--- src/rtl/fetch_unit_pkg.sv ---
// Shared types for the instruction fetch stage: FSM states, the IF/ID
// latch layout and the halt encoding.
package fetch_unit_pkg;

  localparam int WORD_W = 32;

  typedef logic [WORD_W-1:0] word_t;

  localparam word_t HALT_INSTR = 32'hFFFF_FFFF;

  typedef enum logic [1:0] {
    FETCH  = 2'd0,
    SQUASH = 2'd1,
    HOLD   = 2'd2,
    HALTED = 2'd3
  } fetch_state_t;

  typedef struct packed {
    logic  valid;
    word_t instr;
    word_t pc;
    word_t npc;
  } fetch_latch_t;

endpackage

--- src/rtl/fetch_hold_buf.sv ---
// One-entry skid buffer that parks a fetched word while decode is stalled,
// remembering whether that word was the halt instruction.
module fetch_hold_buf
  import fetch_unit_pkg::*;
(
  input  logic         CLK,
  input  logic         nRST,
  input  logic         load,
  input  logic         drain,
  input  logic         clear,
  input  fetch_latch_t wr_entry,
  input  logic         wr_is_halt,
  output fetch_latch_t entry,
  output logic         is_halt
);

  fetch_latch_t entry_r;
  logic         is_halt_r;

  // Buffer storage; drain and clear both empty it.
  always_ff @(posedge CLK or negedge nRST) begin
    if (!nRST) begin
      entry_r   <= '0;
      is_halt_r <= 1'b0;
    end else if (clear || drain) begin
      entry_r   <= '0;
      is_halt_r <= 1'b0;
    end else if (load) begin
      entry_r   <= wr_entry;
      is_halt_r <= wr_is_halt;
    end else begin
      entry_r   <= entry_r;
      is_halt_r <= is_halt_r;
    end
  end

  assign entry   = entry_r;
  assign is_halt = is_halt_r;

endmodule

--- src/rtl/fetch_unit.sv ---
// Instruction fetch stage: drives the icache request and PC update, owns the
// IF/ID register, absorbs decode stalls and handles redirects and halt.
module fetch_unit
  import fetch_unit_pkg::*;
#(
  parameter word_t HALT_WORD = HALT_INSTR
) (
  input  logic        CLK,
  input  logic        nRST,
  input  logic [31:0] curr_pc,
  input  logic [31:0] npc,
  output logic        pc_en,
  output logic [31:0] pc_new_pc,
  output logic        iREN,
  output logic [31:0] iaddr,
  input  logic        ihit,
  input  logic [31:0] iload,
  input  logic        id_stall,
  input  logic        redirect,
  input  logic [31:0] redirect_pc,
  output logic        if_valid,
  output logic [31:0] if_instr,
  output logic [31:0] if_pc,
  output logic [31:0] if_npc,
  output logic        halted
);

  fetch_state_t state_r, state_s;
  fetch_latch_t if_latch_r, if_latch_s;
  fetch_latch_t fetch_word_s, hold_entry_s;
  word_t        pending_pc_r, pending_pc_s;
  logic         out_ready_s, is_halt_s;
  logic         hold_load_s, hold_drain_s, hold_clear_s, hold_is_halt_s;

  assign out_ready_s  = ~if_latch_r.valid | ~id_stall;
  assign is_halt_s    = (iload == HALT_WORD);
  assign fetch_word_s = '{valid: 1'b1, instr: iload, pc: curr_pc, npc: npc};

  fetch_hold_buf u_hold_buf (
    .CLK        (CLK),
    .nRST       (nRST),
    .load       (hold_load_s),
    .drain      (hold_drain_s),
    .clear      (hold_clear_s),
    .wr_entry   (fetch_word_s),
    .wr_is_halt (is_halt_s),
    .entry      (hold_entry_s),
    .is_halt    (hold_is_halt_s)
  );

  // State, redirect target and IF/ID register.
  always_ff @(posedge CLK or negedge nRST) begin
    if (!nRST) begin
      state_r      <= FETCH;
      pending_pc_r <= 32'h0000_0000;
      if_latch_r   <= '0;
    end else begin
      state_r      <= state_s;
      pending_pc_r <= pending_pc_s;
      if_latch_r   <= if_latch_s;
    end
  end

  // Next state, PC control, icache request and IF/ID update.
  always_comb begin
    state_s      = state_r;
    pending_pc_s = pending_pc_r;
    pc_en        = 1'b0;
    pc_new_pc    = 32'h0000_0000;
    iREN         = 1'b0;
    iaddr        = 32'h0000_0000;
    hold_load_s  = 1'b0;
    hold_drain_s = 1'b0;
    hold_clear_s = 1'b0;
    if_latch_s   = if_latch_r;
    // A redirect always kills IF/ID; an accepting consumer with no new data sees a bubble.
    if (redirect || out_ready_s) begin
      if_latch_s.valid = 1'b0;
    end else begin
      if_latch_s = if_latch_r;
    end

    case (state_r)
      FETCH: begin
        iREN  = 1'b1;
        iaddr = curr_pc;
        if (ihit) begin
          if (redirect) begin
            pc_en     = 1'b1;
            pc_new_pc = redirect_pc;
          end else begin
            pc_en     = ~is_halt_s;
            pc_new_pc = is_halt_s ? 32'h0000_0000 : npc;
            if (out_ready_s) begin
              if_latch_s = fetch_word_s;
              state_s    = is_halt_s ? HALTED : FETCH;
            end else begin
              hold_load_s = 1'b1;
              state_s     = HOLD;
            end
          end
        end else if (redirect) begin
          // The outstanding request must complete before the PC can move.
          pending_pc_s = redirect_pc;
          state_s      = SQUASH;
        end else begin
          state_s = FETCH;
        end
      end
      SQUASH: begin
        iREN  = 1'b1;
        iaddr = curr_pc;
        if (ihit) begin
          pc_en     = 1'b1;
          pc_new_pc = redirect ? redirect_pc : pending_pc_r;
          state_s   = FETCH;
        end else if (redirect) begin
          pending_pc_s = redirect_pc;
        end else begin
          state_s = SQUASH;
        end
      end
      HOLD: begin
        if (redirect) begin
          hold_clear_s = 1'b1;
          pc_en        = 1'b1;
          pc_new_pc    = redirect_pc;
          state_s      = FETCH;
        end else if (out_ready_s) begin
          if_latch_s   = hold_entry_s;
          hold_drain_s = 1'b1;
          state_s      = hold_is_halt_s ? HALTED : FETCH;
        end else begin
          state_s = HOLD;
        end
      end
      HALTED: begin
        if (redirect) begin
          pc_en     = 1'b1;
          pc_new_pc = redirect_pc;
          state_s   = FETCH;
        end else begin
          state_s = HALTED;
        end
      end
      default: begin
        state_s = FETCH;
      end
    endcase
  end

  assign if_valid = if_latch_r.valid;
  assign if_instr = if_latch_r.instr;
  assign if_pc    = if_latch_r.pc;
  assign if_npc   = if_latch_r.npc;
  assign halted   = (state_r == HALTED);

endmodule

--- config.mk ---
export PLATFORM = ihp-sg13g2
export DESIGN_NAME = fetch_unit
export DESIGN_NICKNAME = d
export VERILOG_FILES = /design/src/rtl/fetch_unit_pkg.sv /design/src/rtl/fetch_hold_buf.sv /design/src/rtl/fetch_unit.sv
export SDC_FILE = /design/constraint.sdc
export NUM_CORES = 1
export LEC_CHECK = 0
export BUFFER_PORTS_ARGS = -buffer_cell sg13g2_buf_2
export CORE_MARGIN = 18
export CORE_UTILIZATION = 55
export DETAILED_ROUTE_END_ITERATION = 16
export GPL_ROUTABILITY_DRIVEN = 0
export HOLD_SLACK_MARGIN = 0.12
export PLACE_DENSITY = 0.83
export SLEW_MARGIN = 20
export SYNTH_ARGS = -nofsm -noshare
export SYNTH_HDL_FRONTEND = slang
export SYNTH_SLANG_ARGS = --single-unit
--- constraint.sdc ---
create_clock -name CLK -period 1.65 [get_ports CLK]
set_input_delay 0 -clock CLK [delete_from_list [all_inputs] [get_ports CLK]]
set_output_delay 0 -clock CLK [all_outputs]
set_load 0.03 [all_outputs]
Yosys cells after proc, flatten, opt, wreduce, memory -nomap -nowiden

Index checks and enable logic that the tools add are counted.

Flip-flop bits (word level): 229
Output and inout port bits: 164
Word-level logic and storage cells: 82
Input port bits: 133

Multiplexer cells: 45
Bitwise logic cells: 5
Reductions and logical operators: 10
Eq/ne operators: 11

Operator list:

| operator               | count |
|---|---|
| $mux W97               | 7 |
| $mux W32               | 7 |
| $pmux W97 S2           | 1 |
| $pmux W32 S3           | 1 |
| $eq A32 B32 Y1 const B | 1 |
| $mux W2                | 10 |
| $mux W1                | 17 |
| $ne A2 B2 Y1 const B   | 5 |
| $pmux W2 S4            | 1 |
| $ne A3 B3 Y1 const B   | 2 |
| $reduce_and A6 Y1      | 1 |
| $eq A2 B2 Y1 const B   | 2 |
| $not A1 Y1             | 4 |
| $reduce_and A2 Y1      | 2 |
| $reduce_bool A2 Y1     | 2 |
| $reduce_or A2 Y1       | 2 |
| $pmux W1 S3            | 1 |
| $eq A2 B1 Y1 const B   | 1 |
| $logic_not A2 Y1       | 1 |
| $logic_or A1 B1 Y1     | 2 |
| $or A1 B1 Y1           | 1 |

Depth between registers and ports, before layout

Gate-level depths: netlist of run 1.

Word-level depth: 8
Mapped depth: 8
Gate-level depth less buffers: 4

Cells and area by module

Synthesis of run 1 repeated with hierarchy kept, for this count alone.

Cells, all modules: 1106
Area total of the unflattened synthesis: 19783.0 µm²

Modules (own cells, without submodules):

| module         | cells each | times used | area an instance (µm²) | seq. area each (µm²) |
|---|---|---|---|---|
| fetch_unit     | 680        | 1          | 11877.7                | 6417.5 |
| fetch_hold_buf | 426        | 1          | 7905.3                 | 4800.9 |

Worst setup path before layout of run 1

Ideal clock, no wire load.

Kind: register to register
Start point: reg if_latch_r, in the netlist if_valid
End point: reg if_latch_r, in the netlist if_instr[10]
Stages on the path, launching flop included: 8
Path buffers: 3
Data arrival time: 925 ps
Required time: 1523 ps
Path slack: 597 ps
Period minus slack after synthesis: 1053 ps
Library setup time: 127 ps
Path through: dfrbpq_1 nand2_1 nand3b_1 buf_1 buf_4 buf_4 nand2_1 o21ai_1

Longest elaborated chain between the ends: 4
Elaborated cells on any way between the ends: 5
Classes of those cells: 2 x eq/ne; 2 x bitwise; 1 x reduce/logical

Ends and longest elaborated chain:

| item                            | RTL line         | RTL |
|---|---|---|
| from (decl)                     | fetch_unit.sv:29 | `fetch_latch_t if_latch_r, if_latch_s;` |
| from (signal assigned)          | fetch_unit.sv:60 | `if_latch_r <= if_latch_s;` |
| $not A1 Y1 (*)                  | fetch_unit.sv:35 | `assign out_ready_s = ~if_latch_r.valid \| ~id_stall;` |
| $or A1 B1 Y1 (*)                | fetch_unit.sv:35 |  |
| $ne A2 B2 Y1 (no line)          | --               |  |
| $reduce_and A6 Y1 (no line) (*) | --               |  |

Every way passes the cells marked *; elsewhere a longest branch is shown, timed or not.
A chain may end at the register's enable or synchronous reset.

Final worst setup path of run 1

Start point: in iload[9]
End point: out pc_new_pc[8]

Longest elaborated chain between the ends: 5

Ends and longest elaborated chain:

| item           | RTL line         | RTL |
|---|---|---|
| from (decl)    | fetch_unit.sv:17 | `input logic [31:0] iload,` |
| $eq A32 B32 Y1 | fetch_unit.sv:36 | `assign is_halt_s = (iload == HALT_WORD);` |
| $mux W32       | fetch_unit.sv:93 | `pc_new_pc = is_halt_s ? 32'h0000_0000 : npc;` |
| $mux W32       | fetch_unit.sv:88 | `if (redirect) begin` |
| $mux W32       | fetch_unit.sv:87 | `if (ihit) begin` |
| $pmux W32 S3   | fetch_unit.sv:83 | `case (state_r)` |
| to (decl)      | fetch_unit.sv:13 | `output logic [31:0] pc_new_pc,` |

No other way between the ends.

==> results.md, run 1 <==
- Synth Net Count: 1256
- Max stage delay on crit path: 0.38 ns
- Initial antenna violation count: 0
- Worst-Margin Slew: 0.292 ns
- Maximum vdd drop: 17.9 mV
- Drc violations: 0
- P_leak: 827 nW
- Setup CP Type: primary input to primary output
- Most used cell, CP: buf_2
- Port bufs: 296
- Row cnt: 50
- Die width: 226 um
- Synthesized area per cell: 17.7 um2
- Max Fanout on Critical Path: 8
- Max Freq: 621 MHz
- FF+latch count, synth: 229
- WL final: 54500 um
- RR Startpoint: state_r[0]$_DFFE_PN0P_
- Arrival time worst endpoint: 1.61 ns
- Global route overflow: 0
- Critical R2R Capture: if_instr[23]$_DFFE_PN0P_
- Crit-path slowest cell: dlygate4sd3_1
- Worst hold start: iload[22]
- Total track usage: 0.136
- CP bufs+invs: 4
- YS warnings: 1
- Pwr Density: 586 nW/um2
- Crit path max-delay family: buffers and inverters
- Drt first-iter violations: 804
- DP Worst Slack: -0.193 ns
- Post-synthesis sequential area ratio: 0.563
- Via count: 11200
- CTS tree: done
- Die ar.: 51200 um2
- Max_cap viols: 0
- Worst Setup EP: pc_new_pc[8]
- HP Class: primary input to register
- Final Hold Slack: 0.269 ns
- Tap Count: 0
- Final Non-Filler Cells: 1716
- Post-route antenna net violation count: 0
- Levels on crit path: 8
- DPL Wire Length: 36600 um
- Minimum clock period: 1.61 ns
- Clock Latency Late Sink: 0.29 ns
- Worst Setup End Kind: primary output
- Die H: 226 um
- R2R depth: 7
- CTS sink cnt: 229
- WP data required: 1.65 ns
- Worst slew margin relative to its limit: 0.884
- R2r setup slk: 0.10 ns
- Core area: 35900 um2
- Final Worst Setup Slack: 0.0398 ns
- CP Launch Type: primary input
- Clk slew on worst S/H paths: 0.02 ns
- Clock Skew: 0.00750 ns
- Ports: 297
- Post-Route Utilization: 0.747
- Slew Limit Fails: 0
- Dpl cells: 1518
- Routed len/inst: 31.8 um
- Vias in the first global route: 10700
- Final-stage net count: 1847
- Max-fanout violation count: 0
- Share of layout cells above drive strength 1: 0.227
- Vias per std cell: 6.54
- Area Overhead vs Synth: 34.7%
- Fin. Hold Viols: 0
- Leading cell type in the layout, fill and taps excluded: buf_2
- Final setup vio count: 0
- Design area: 26800 um2
- Synth Cell Area: 19900 um2
- CTS buffer count: 38
- H-tree depth: 3
- Drt pass-1 iters: 5
- Clock root cell: buf_8
- Clock Tree Buf Depth: 3
- Status: finished, final reports clean
- Worst-path cell chain: dlygate4sd3_1 > buf_2 > nand4_1 > nor4_2 > and2_2 > buf_1 > o21ai_1 > buf_2
- Commonest cells after routing, fill and taps aside: buf_2 (322), nand2_1 (241), dfrbpq_1 (229), o21ai_1 (228), buf_1 (163)
- Gate Count Post-Synth: 1123
- First-pass GRT wire length: 80600 um
- Crit path from: iload[9]
- Netlist cell types: 27
- Largest net degree at the start of global routing: 9
- Final period utilization: 0.976
- Hold path cells: 4
- Diodes inserted: 0
- Area of placed instances: 22700 um2
- Initial Util: 0.555
-- worst register-to-register path, delay by kind of cell, from the launching register on --
family | cells | stage delay (ns)
buffers and inverters | 3 | 0.65
AND/OR/NAND/NOR | 2 | 0.30
flip-flops | 1 | 0.24
AO/OA/AOI/OAI | 2 | 0.21
-- what timing repair did --
action,in CTS,in global routing
endpoints found under the setup margin,51,48
hold buffers,145,0
resized for setup,4,13
cloned,0,0
setup buffers,0,12
hold endpoints to repair,239,0
pin swaps,0,5
-- Yosys cell counts (all sizes together) --
master	instances	area, um2
a21o	1	12.7
a21oi	5	50.8
a221oi	2	29.0
a22oi	114	1240
and2	4	36.3
buf	91	1510
dfrbpq	229	11200
inv	100	544
mux2	47	853
nand2	242	1760
nand2b	3	27.2
nand3	2	18.1
nand3b	2	25.4
nand4	9	98.0
nor2	6	50.8
nor2b	33	303
nor3	1	9.07
nor4	3	65.3
o21ai	228	2070
or2	1	9.07
-- power breakdown --
| part | switching (mW) | total, mW | internal (mW) |
|---|---|---|---|
| Sequential | 0.306 | 8.92 | 8.61 |
| Combinational | 1.08 | 1.91 | 0.837 |
| Clock | 1.64 | 4.90 | 3.26 |
-- cell families (layout without fill, tap and decap cells) --
logic type / Yosys count / after routing / share of synthesized area
AOI/OAI and AO/OA: 350 / 350 / 0.171
and+or+nand+nor: 306 / 306 / 0.120
buffers and inverters: 191 / 784 / 0.103
DFF: 229 / 229 / 0.563
muxes: 47 / 47 / 0.0428
-- worst min path at each step --
stage | to
finish | u_hold_buf.entry[86]$_DFFE_PN0P_
floorplan | if_instr[0]$_DFFE_PN0P_
global placement | u_hold_buf.entry[30]$_DFFE_PN0P_
global route | u_hold_buf.entry[55]$_DFFE_PN0P_
detailed placement | u_hold_buf.entry[72]$_DFFE_PN0P_
CTS | u_hold_buf.entry[30]$_DFFE_PN0P_
-- registers in the layout, summed over array words and instances (netlist names) --
register            count
if_valid                1
state_r                 2
if_pc                  32
u_hold_buf.entry       97
u_hold_buf.is_halt      1
if_npc                 32
pending_pc_r           32
if_instr               32
-- per-stage QoR --
stage	total power [mW]	setup TNS, ns
final	15.7	0
after global routing	16.1	-0.0144
after CTS	15.6	0
after detailed placement	10.6	-4.47
after global placement	10.5	0
after floorplan	9.87	0
-- per-layer routing --
metal   wire, um  up-vias  global-route usage
Metal4      5250        4              0.0210
Metal3     21200      635               0.182
Metal5        18        -                   0
Metal2     28000     5401               0.362
Metal1         -     5187                   -
-- area by class of cell --
cell class / count / area (um2)
Inverter: 100 / 544
Multi-Input combinational cell: 703 / 6670
Timing Repair Buffer: 642 / 6710
Fill cell: 1369 / 9100
Sequential cell: 229 / 11200
Clock buffer: 42 / 1690
(Power assumes the default switching activity.)
==> run 2, diff against run 1 <==
CORE_UTILIZATION = 48   (was 55)
PLACE_DENSITY = 0.74   (was 0.83)
==> run 2 against run 1 <==
Against the previous run:
- total power decreased by 0.13%
- wire length decreased by 4.0%
- clock power about the same
- non-clock buffer count increased by 4
- critical path type is now register to register
- flip-flop and latch count unchanged
==> results.md, run 2 (synthesized netlist as in run 1, its figures left out) <==
- Status: finished, final reports clean (unchanged)
- Clock Tree Buf Depth: 3 (unchanged)
- Max-fanout violation count: 0 (unchanged)
- Row cnt: 53 (was 50)
- Share of layout cells above drive strength 1: 0.228 (was 0.227)
- Commonest cells after routing, fill and taps aside: buf_2 (330), nand2_1 (241), dfrbpq_1 (229), o21ai_1 (228), buf_1 (158) (was buf_2 (322), nand2_1 (241), dfrbpq_1 (229), o21ai_1 (228), buf_1 (163))
- Drt pass-1 iters: 5 (unchanged)
- Clock root cell: buf_8 (unchanged)
- Die H: 240 um (was 226 um)
- Drt first-iter violations: 761 (was 804)
- Vias in the first global route: 10700 (about the same)
- Area Overhead vs Synth: 35.0% (was 34.7%)
- CTS buffer count: 38 (unchanged)
- First-pass GRT wire length: 78900 um (was 80600 um)
- P_leak: 1110 nW (was 827 nW)
- Max Fanout on Critical Path: 8 (unchanged)
- Pwr Density: 584 nW/um2 (was 586 nW/um2)
- HP Class: primary input to register (unchanged)
- Die width: 240 um (was 226 um)
- Tap Count: 0 (unchanged)
- CTS tree: done (unchanged)
- Leading cell type in the layout, fill and taps excluded: buf_2 (unchanged)
- Core area: 40700 um2 (was 35900 um2)
- CTS sink cnt: 229 (unchanged)
- Max Freq: 634 MHz (was 621 MHz)
- Initial Util: 0.490 (was 0.555)
- Routed len/inst: 30.4 um (was 31.8 um)
- Final-stage net count: 1851 (was 1847)
- Worst Setup End Kind: register (was primary output)
- Max stage delay on crit path: 0.40 ns (was 0.38 ns)
- Metal4 Wirelength: 2880 um (was 5250 um)
- Ports: 297 (unchanged)
- Total track usage: 0.117 (was 0.136)
- Largest net degree at the start of global routing: 9 (unchanged)
- Drc violations: 0 (unchanged)
- Unrepaired setup endpoints after global routing: false
- Setup TNS: 0 ns (unchanged)
- Worst-path cell chain: nor2b_2 > and2_2 > buf_8 > buf_8 > buf_1 > a22oi_1 > dlygate4sd3_1 > o21ai_1 (was dlygate4sd3_1 > buf_2 > nand4_1 > nor4_2 > and2_2 > buf_1 > o21ai_1 > buf_2)
- Initial antenna violation count: 0 (unchanged)
- Setup CP Type: register to register (was primary input to primary output)
- Clk slew on worst S/H paths: 0.03 ns (was 0.02 ns)
- Max_cap viols: 0 (unchanged)
- Most used cell, CP: buf_8 (was buf_2)
- Worst-Margin Slew: 0.302 ns (was 0.292 ns)
- Max FFs per register: 97 (unchanged)
- Vias per std cell: 6.23 (was 6.54)
- Clock Skew: 0.0102 ns (was 0.00750 ns)
- Final period utilization: 0.956 (was 0.976)
- WL final: 52300 um (was 54500 um)
- Crit-path slowest cell: dlygate4sd3_1 (unchanged)
- Port bufs: 296 (unchanged)
- Global route overflow: 0 (unchanged)
- CP Launch Type: register (was primary input)
- H-tree depth: 3 (unchanged)
- Diodes inserted: 0 (unchanged)
- Wl on Metal2: 26500 um (was 28000 um)
- Metal3 routed WL: 22900 um (was 21200 um)
- Dpl cells: 1522 (was 1518)
- Clock Latency Late Sink: 0.29 ns (about the same)
- Post-route antenna net violation count: 0 (unchanged)
- Slew Limit Fails: 0 (unchanged)
- Die ar.: 57500 um2 (was 51200 um2)
- Maximum vdd drop: 18.3 mV (was 17.9 mV)
- Worst slew margin relative to its limit: 0.880 (was 0.884)
- Minimum clock period: 1.58 ns (was 1.61 ns)
- Via count: 10700 (was 11200)
- DPL Wire Length: 37200 um (was 36600 um)
- WP data required: 1.80 ns (was 1.65 ns)
- Arrival time worst endpoint: 1.73 ns (was 1.61 ns)
- Final setup vio count: 0 (unchanged)
- Fin. Hold Viols: 0 (unchanged)
- Final Non-Filler Cells: 1720 (was 1716)
[run 2: where the power goes]
part           internal [mW]  total [mW]  switching, mW
sequential              8.61        8.90          0.293
clock                   3.26        4.91           1.66
combinational          0.847        1.89           1.05
total                   12.7        15.7           3.00
[run 2: timing repair]
action | in CTS | in global routing
pin swaps | 0 | 5
setup endpoints to repair | 1 | 48
setup buffers | 0 | 8
hold buffers | 148 | 0
gates resized for setup | 1 | 10
hold endpoints to repair | 231 | 0
[run 2: final timing paths]
check	depth (start not counted)	slack, ns	endpoint	start
worst max-delay path	8	0.07	if_instr[4]$_DFFE_PN0P_	state_r[1]$_DFFE_PN0P_
worst min-delay path	4	0.26	u_hold_buf.entry[78]$_DFFE_PN0P_	iload[14]
worst max register to register	8	0.07	if_instr[4]$_DFFE_PN0P_	state_r[1]$_DFFE_PN0P_
worst min register to register	2	0.28	if_npc[1]$_DFFE_PN0P_	if_npc[1]$_DFFE_PN0P_
max in group asynchronous	5	0.65	u_hold_buf.entry[70]$_DFFE_PN0P_	nRST
min in group asynchronous	2	0.28	pending_pc_r[29]$_DFFE_PN0P_	nRST
[run 2: area by class of cell]
type / instances / area, um2
multi-input combinational: 703 / 6660
timing repair buffer: 646 / 6770
inverter: 100 / 544
sequential: 229 / 11200
fill: 1820 / 13800
clock buffer: 42 / 1690
[run 2: routing by layer]
metal | global-route usage | part of all wire
Metal5 | 0 | 0.00042
Metal3 | 0.180 | 0.44
Metal4 | 0.00556 | 0.055
Metal2 | 0.296 | 0.51
[run 2: through the flow]
step | total power [mW] | util | setup WS, ns | area [um2] | hold slack, ns
global placement | 10.5 | 0.558 | 0.343 | 22700 | 0.176
floorplan | 9.87 | - | 0.597 | 19900 | 0.0956
CTS | 15.7 | 0.659 | 0.0129 | 26800 | 0.190
detailed placement | 10.6 | 0.558 | 0.245 | 22700 | 0.182
global route | 16.1 | 0.661 | 0.00583 | 26900 | 0.248
finish | 15.7 | 0.661 | 0.0730 | 26900 | 0.261
[run 2: critical path, delay by kind of cell (launching register included)]
kind	cells	cell delay, ns
compound gates	2	0.19
buf+inv	4	0.70
flops	1	0.23
simple gates	2	0.30
==> run 3, diff against run 2 <==
ABC_AREA = 1   (was default)
==> run 3 against run 2 <==
Against the previous run:
- sequential share of layout area hardly changed
- critical endpoint is now pc_new_pc[3]
- core utilization is 0.094 points lower
- clock power hardly changed
- non-clock buffer count is 29 lower
- highest routed layer is now Metal4
- final area hardly changed
- clock skew is 0.0052 ns lower
- synthesized cell count is 11% higher
- worst setup slack worse by 0.0056 ns
- maximum frequency is 0.36% lower
- via count is 0.87% higher
- synthesized area hardly changed
- register-to-register slack better by 0.05 ns
- critical path type is now register to primary output
==> results.md, run 3 <==
- YS warnings: 1 (unchanged)
- Worst Setup End Kind: primary output (was register)
- Max_cap viols: 0 (unchanged)
- Clock Latency Late Sink: 0.29 ns (about the same)
- Row cnt: 53 (unchanged)
- Max-fanout violation count: 0 (unchanged)
- Crit path max-delay family: buffers and inverters (unchanged)
- Global route overflow: 0 (unchanged)
- Top post-synthesis cells by area: dfrbpq_1 (56%), o21ai_1 (11%), nand2_1 (9.3%), a22oi_1 (5.3%), inv_1 (3.8%) (was dfrbpq_1 (56%), o21ai_1 (10%), nand2_1 (8.8%), a22oi_1 (6.2%), mux2_1 (4.3%))
- Status: finished, final reports clean (unchanged)
- Die H: 240 um (about the same)
- Die ar.: 57500 um2 (about the same)
- Post-route antenna net violation count: 0 (unchanged)
- Area share of the leading cell type in the synthesized netlist: 0.563 (about the same)
- Clock Skew: 0.00505 ns (was 0.0102 ns)
- Multi-input combinational cell area: 6830 um2 (was 6660 um2)
- Final setup vio count: 0 (unchanged)
- Setup CP Type: register to primary output (was register to register)
- Max Fanout on Critical Path: 8 (unchanged)
- Initial antenna violation count: 0 (unchanged)
- Share of layout cells above drive strength 1: 0.221 (was 0.228)
- WP data required: 1.65 ns (was 1.80 ns)
- Total track usage: 0.116 (was 0.117)
- Top FF cell, synth: dfrbpq_1 (unchanged)
- Hold path cells: 7 (was 4)
- Levels on crit path: 9 (was 8)
- First-pass GRT wire length: 77800 um (was 78900 um)
- Die width: 240 um (about the same)
- Fin. Hold Viols: 0 (unchanged)
- Initial Util: 0.489 (was 0.490)
- Tap Count: 0 (unchanged)
- DPL Wire Length: 38300 um (was 37200 um)
- Synthesized area per cell: 16.0 um2 (was 17.7 um2)
- Synth Net Count: 1376 (was 1256)
- Routed len/inst: 28.4 um (was 30.4 um)
- Top cell type by total area after synthesis: dfrbpq_1 (unchanged)
- CTS tree: done (unchanged)
- CTS buffer count: 38 (unchanged)
- Commonest cells after routing, fill and taps aside: buf_2 (322), nand2_1 (252), o21ai_1 (242), dfrbpq_1 (229), buf_1 (151) (was buf_2 (330), nand2_1 (241), dfrbpq_1 (229), o21ai_1 (228), buf_1 (158))
- Diodes inserted: 0 (unchanged)
- Worst slew margin relative to its limit: 0.902 (was 0.880)
- Dpl cells: 1629 (was 1522)
- Wl on Metal2: 26500 um (about the same)
- R2R depth: 9 (was 8)
- CTS sink cnt: 229 (unchanged)
- Worst-path cell chain: inv_2 > nand3_1 > nor2_2 > buf_8 > buf_4 > buf_2 > nand3_1 > o21ai_1 > buf_2 (was nor2b_2 > and2_2 > buf_8 > buf_8 > buf_1 > a22oi_1 > dlygate4sd3_1 > o21ai_1)
- WL final: 51300 um (was 52300 um)
- Uppermost layer routed: Metal4 (was Metal5)
- Minimum clock period: 1.58 ns (about the same)
- Ports: 297 (unchanged)
- Sequential cell area: 11200 um2 (unchanged)
- DP Worst Slack: 0.121 ns (was 0.245 ns)
- Netlist cell types: 24 (was 27)
- Metal4 Wirelength: 3000 um (was 2880 um)
- Largest net degree at the start of global routing: 9 (unchanged)
- Layout fillers: 1918 (was 1820)
- Overall Power: 18.8 mW (was 15.7 mW)
- Maximum vdd drop: 9.63 mV (was 18.3 mV)
- Pwr Density: 699 nW/um2 (was 584 nW/um2)
- Core area: 40800 um2 (was 40700 um2)
- Area Overhead vs Synth: 35.0% (about the same)
- Clock root cell: buf_8 (unchanged)
- Worst-Margin Slew: 0.245 ns (was 0.302 ns)
- Max stage delay on crit path: 0.20 ns (was 0.40 ns)
- Synth Cell Area: 19900 um2 (about the same)
- Port bufs: 296 (unchanged)
- Final Non-Filler Cells: 1810 (was 1720)
- Arrival time worst endpoint: 1.58 ns (was 1.73 ns)
- Post-synthesis sequential area ratio: 0.563 (about the same)
- Post-synth top cells: nand2_1 (255), o21ai_1 (242), dfrbpq_1 (229) (was nand2_1 (242), dfrbpq_1 (229), o21ai_1 (228))
- Slew Limit Fails: 0 (unchanged)
- Max Freq: 632 MHz (was 634 MHz)
- Vias in the first global route: 10800 (was 10700)
- Vias per std cell: 5.97 (was 6.23)
- FF+latch count, synth: 229 (unchanged)
- Unrepaired setup endpoints after global routing: true (was false)
- Final-stage net count: 1941 (was 1851)
- Final period utilization: 0.959 (was 0.956)
- Drt pass-1 iters: 4 (was 5)
- Final Worst Setup Slack: 0.0674 ns (was 0.0730 ns)
- Drt first-iter violations: 933 (was 761)
- Setup TNS: 0 ns (unchanged)
- Gate Count Post-Synth: 1243 (was 1123)
- Max FFs per register: 97 (unchanged)
- CP bufs+invs: 5 (was 4)
- Metal3 routed WL: 21800 um (was 22900 um)
- Via count: 10800 (was 10700)
- CP Launch Type: register (unchanged)
- Drc violations: 0 (unchanged)
- Crit-path slowest cell: dfrbpq_1 (was dlygate4sd3_1)
- Most common cell in the netlist: nand2_1 (unchanged)
- Clk slew on worst S/H paths: 0.03 ns (about the same)
- HP Class: primary input to register (unchanged)
- Clock Tree Buf Depth: 3 (unchanged)
- P_leak: 1090 nW (was 1110 nW)
- H-tree depth: 3 (unchanged)
- Leading cell type in the layout, fill and taps excluded: buf_2 (unchanged)
==> run 3: changes by cell type after synthesis, moves of 25 or more <==
cell	change
nor2_1	+66
a21oi_1	+42
inv_1	+40
mux2_1	-33
nor2b_1	-32
nand3_1	+30
buf_1	+25
==> run 3: timing repair <==
item / 4_1_cts / 5_1_grt
setup buffers: 2 / 4
gates resized for setup: 1 / 16
cloned: 0 / 0
pin swaps: 2 / 4
endpoints found under the hold margin: 229 / 0
hold buffers: 133 / 0
endpoints found under the setup margin: 22 / 34
==> run 3: cell type report <==
type	instances	area share
repair buffers	617	0.237
multi-input cells	778	0.254
flip-flops and latches	229	0.417
inverters	144	0.0296
clock buffers	42	0.0627
==> run 3: per-stage QoR <==
step,utilization,hold WS (ns),cell area (um2)
global placement,0.563,0.192,22900
detailed placement,0.563,0.194,22900
global route,0.660,0.147,26900
CTS,0.658,0.178,26800
floorplan,-,0.0970,19900
finish,0.660,0.113,26900
==> run 3: worst register-to-register path, stage delays in order, from the launching register on <==
cell and delay (ns):
dfrbpq_1 0.20, inv_2 0.06, nand3_1 0.12, nor2_2 0.14, buf_1 0.16, a21oi_2 0.12
buf_2 0.15, nand2_1 0.05, o21ai_1 0.05, dlygate4sd3_1 0.38
==> run 3: metal layers <==
metal,global-route usage,vias to the layer above
Metal1,-,5434
Metal2,0.295,4966
Metal3,0.173,412
Metal4,0.00783,0
Metal5,0,-
==> run 3: final timing paths <==
path	start	to	slack, ns
setup / recovery	state_r[0]$_DFFE_PN0P_	pc_new_pc[3]	0.07
hold / removal	iload[7]	u_hold_buf.is_halt$_DFFE_PN0P_	0.11
setup reg to reg	state_r[0]$_DFFE_PN0P_	u_hold_buf.entry[66]$_DFFE_PN0P_	0.12
hold reg to reg	u_hold_buf.entry[51]$_DFFE_PN0P_	u_hold_buf.entry[51]$_DFFE_PN0P_	0.29
max in group asynchronous	nRST	u_hold_buf.entry[72]$_DFFE_PN0P_	0.70
min in group asynchronous	nRST	u_hold_buf.entry[17]$_DFFE_PN0P_	0.44
==> run 3: logic make-up after synthesis <==
| logic type | count (synthesis) | share of synthesized area |
|---|---|---|
| flip-flops | 229 | 0.563 |
| AO/OA/AOI/OAI | 387 | 0.185 |
| multiplexers | 14 | 0.0127 |
| AND/OR/NAND/NOR | 377 | 0.143 |
| buffers and inverters | 236 | 0.0957 |
==> run 3: report_power, final <==
group / internal [mW] / switching, mW
combinational: 1.35 / 2.22
clock: 3.26 / 1.65
sequential: 9.74 / 0.591
total: 14.4 / 4.46
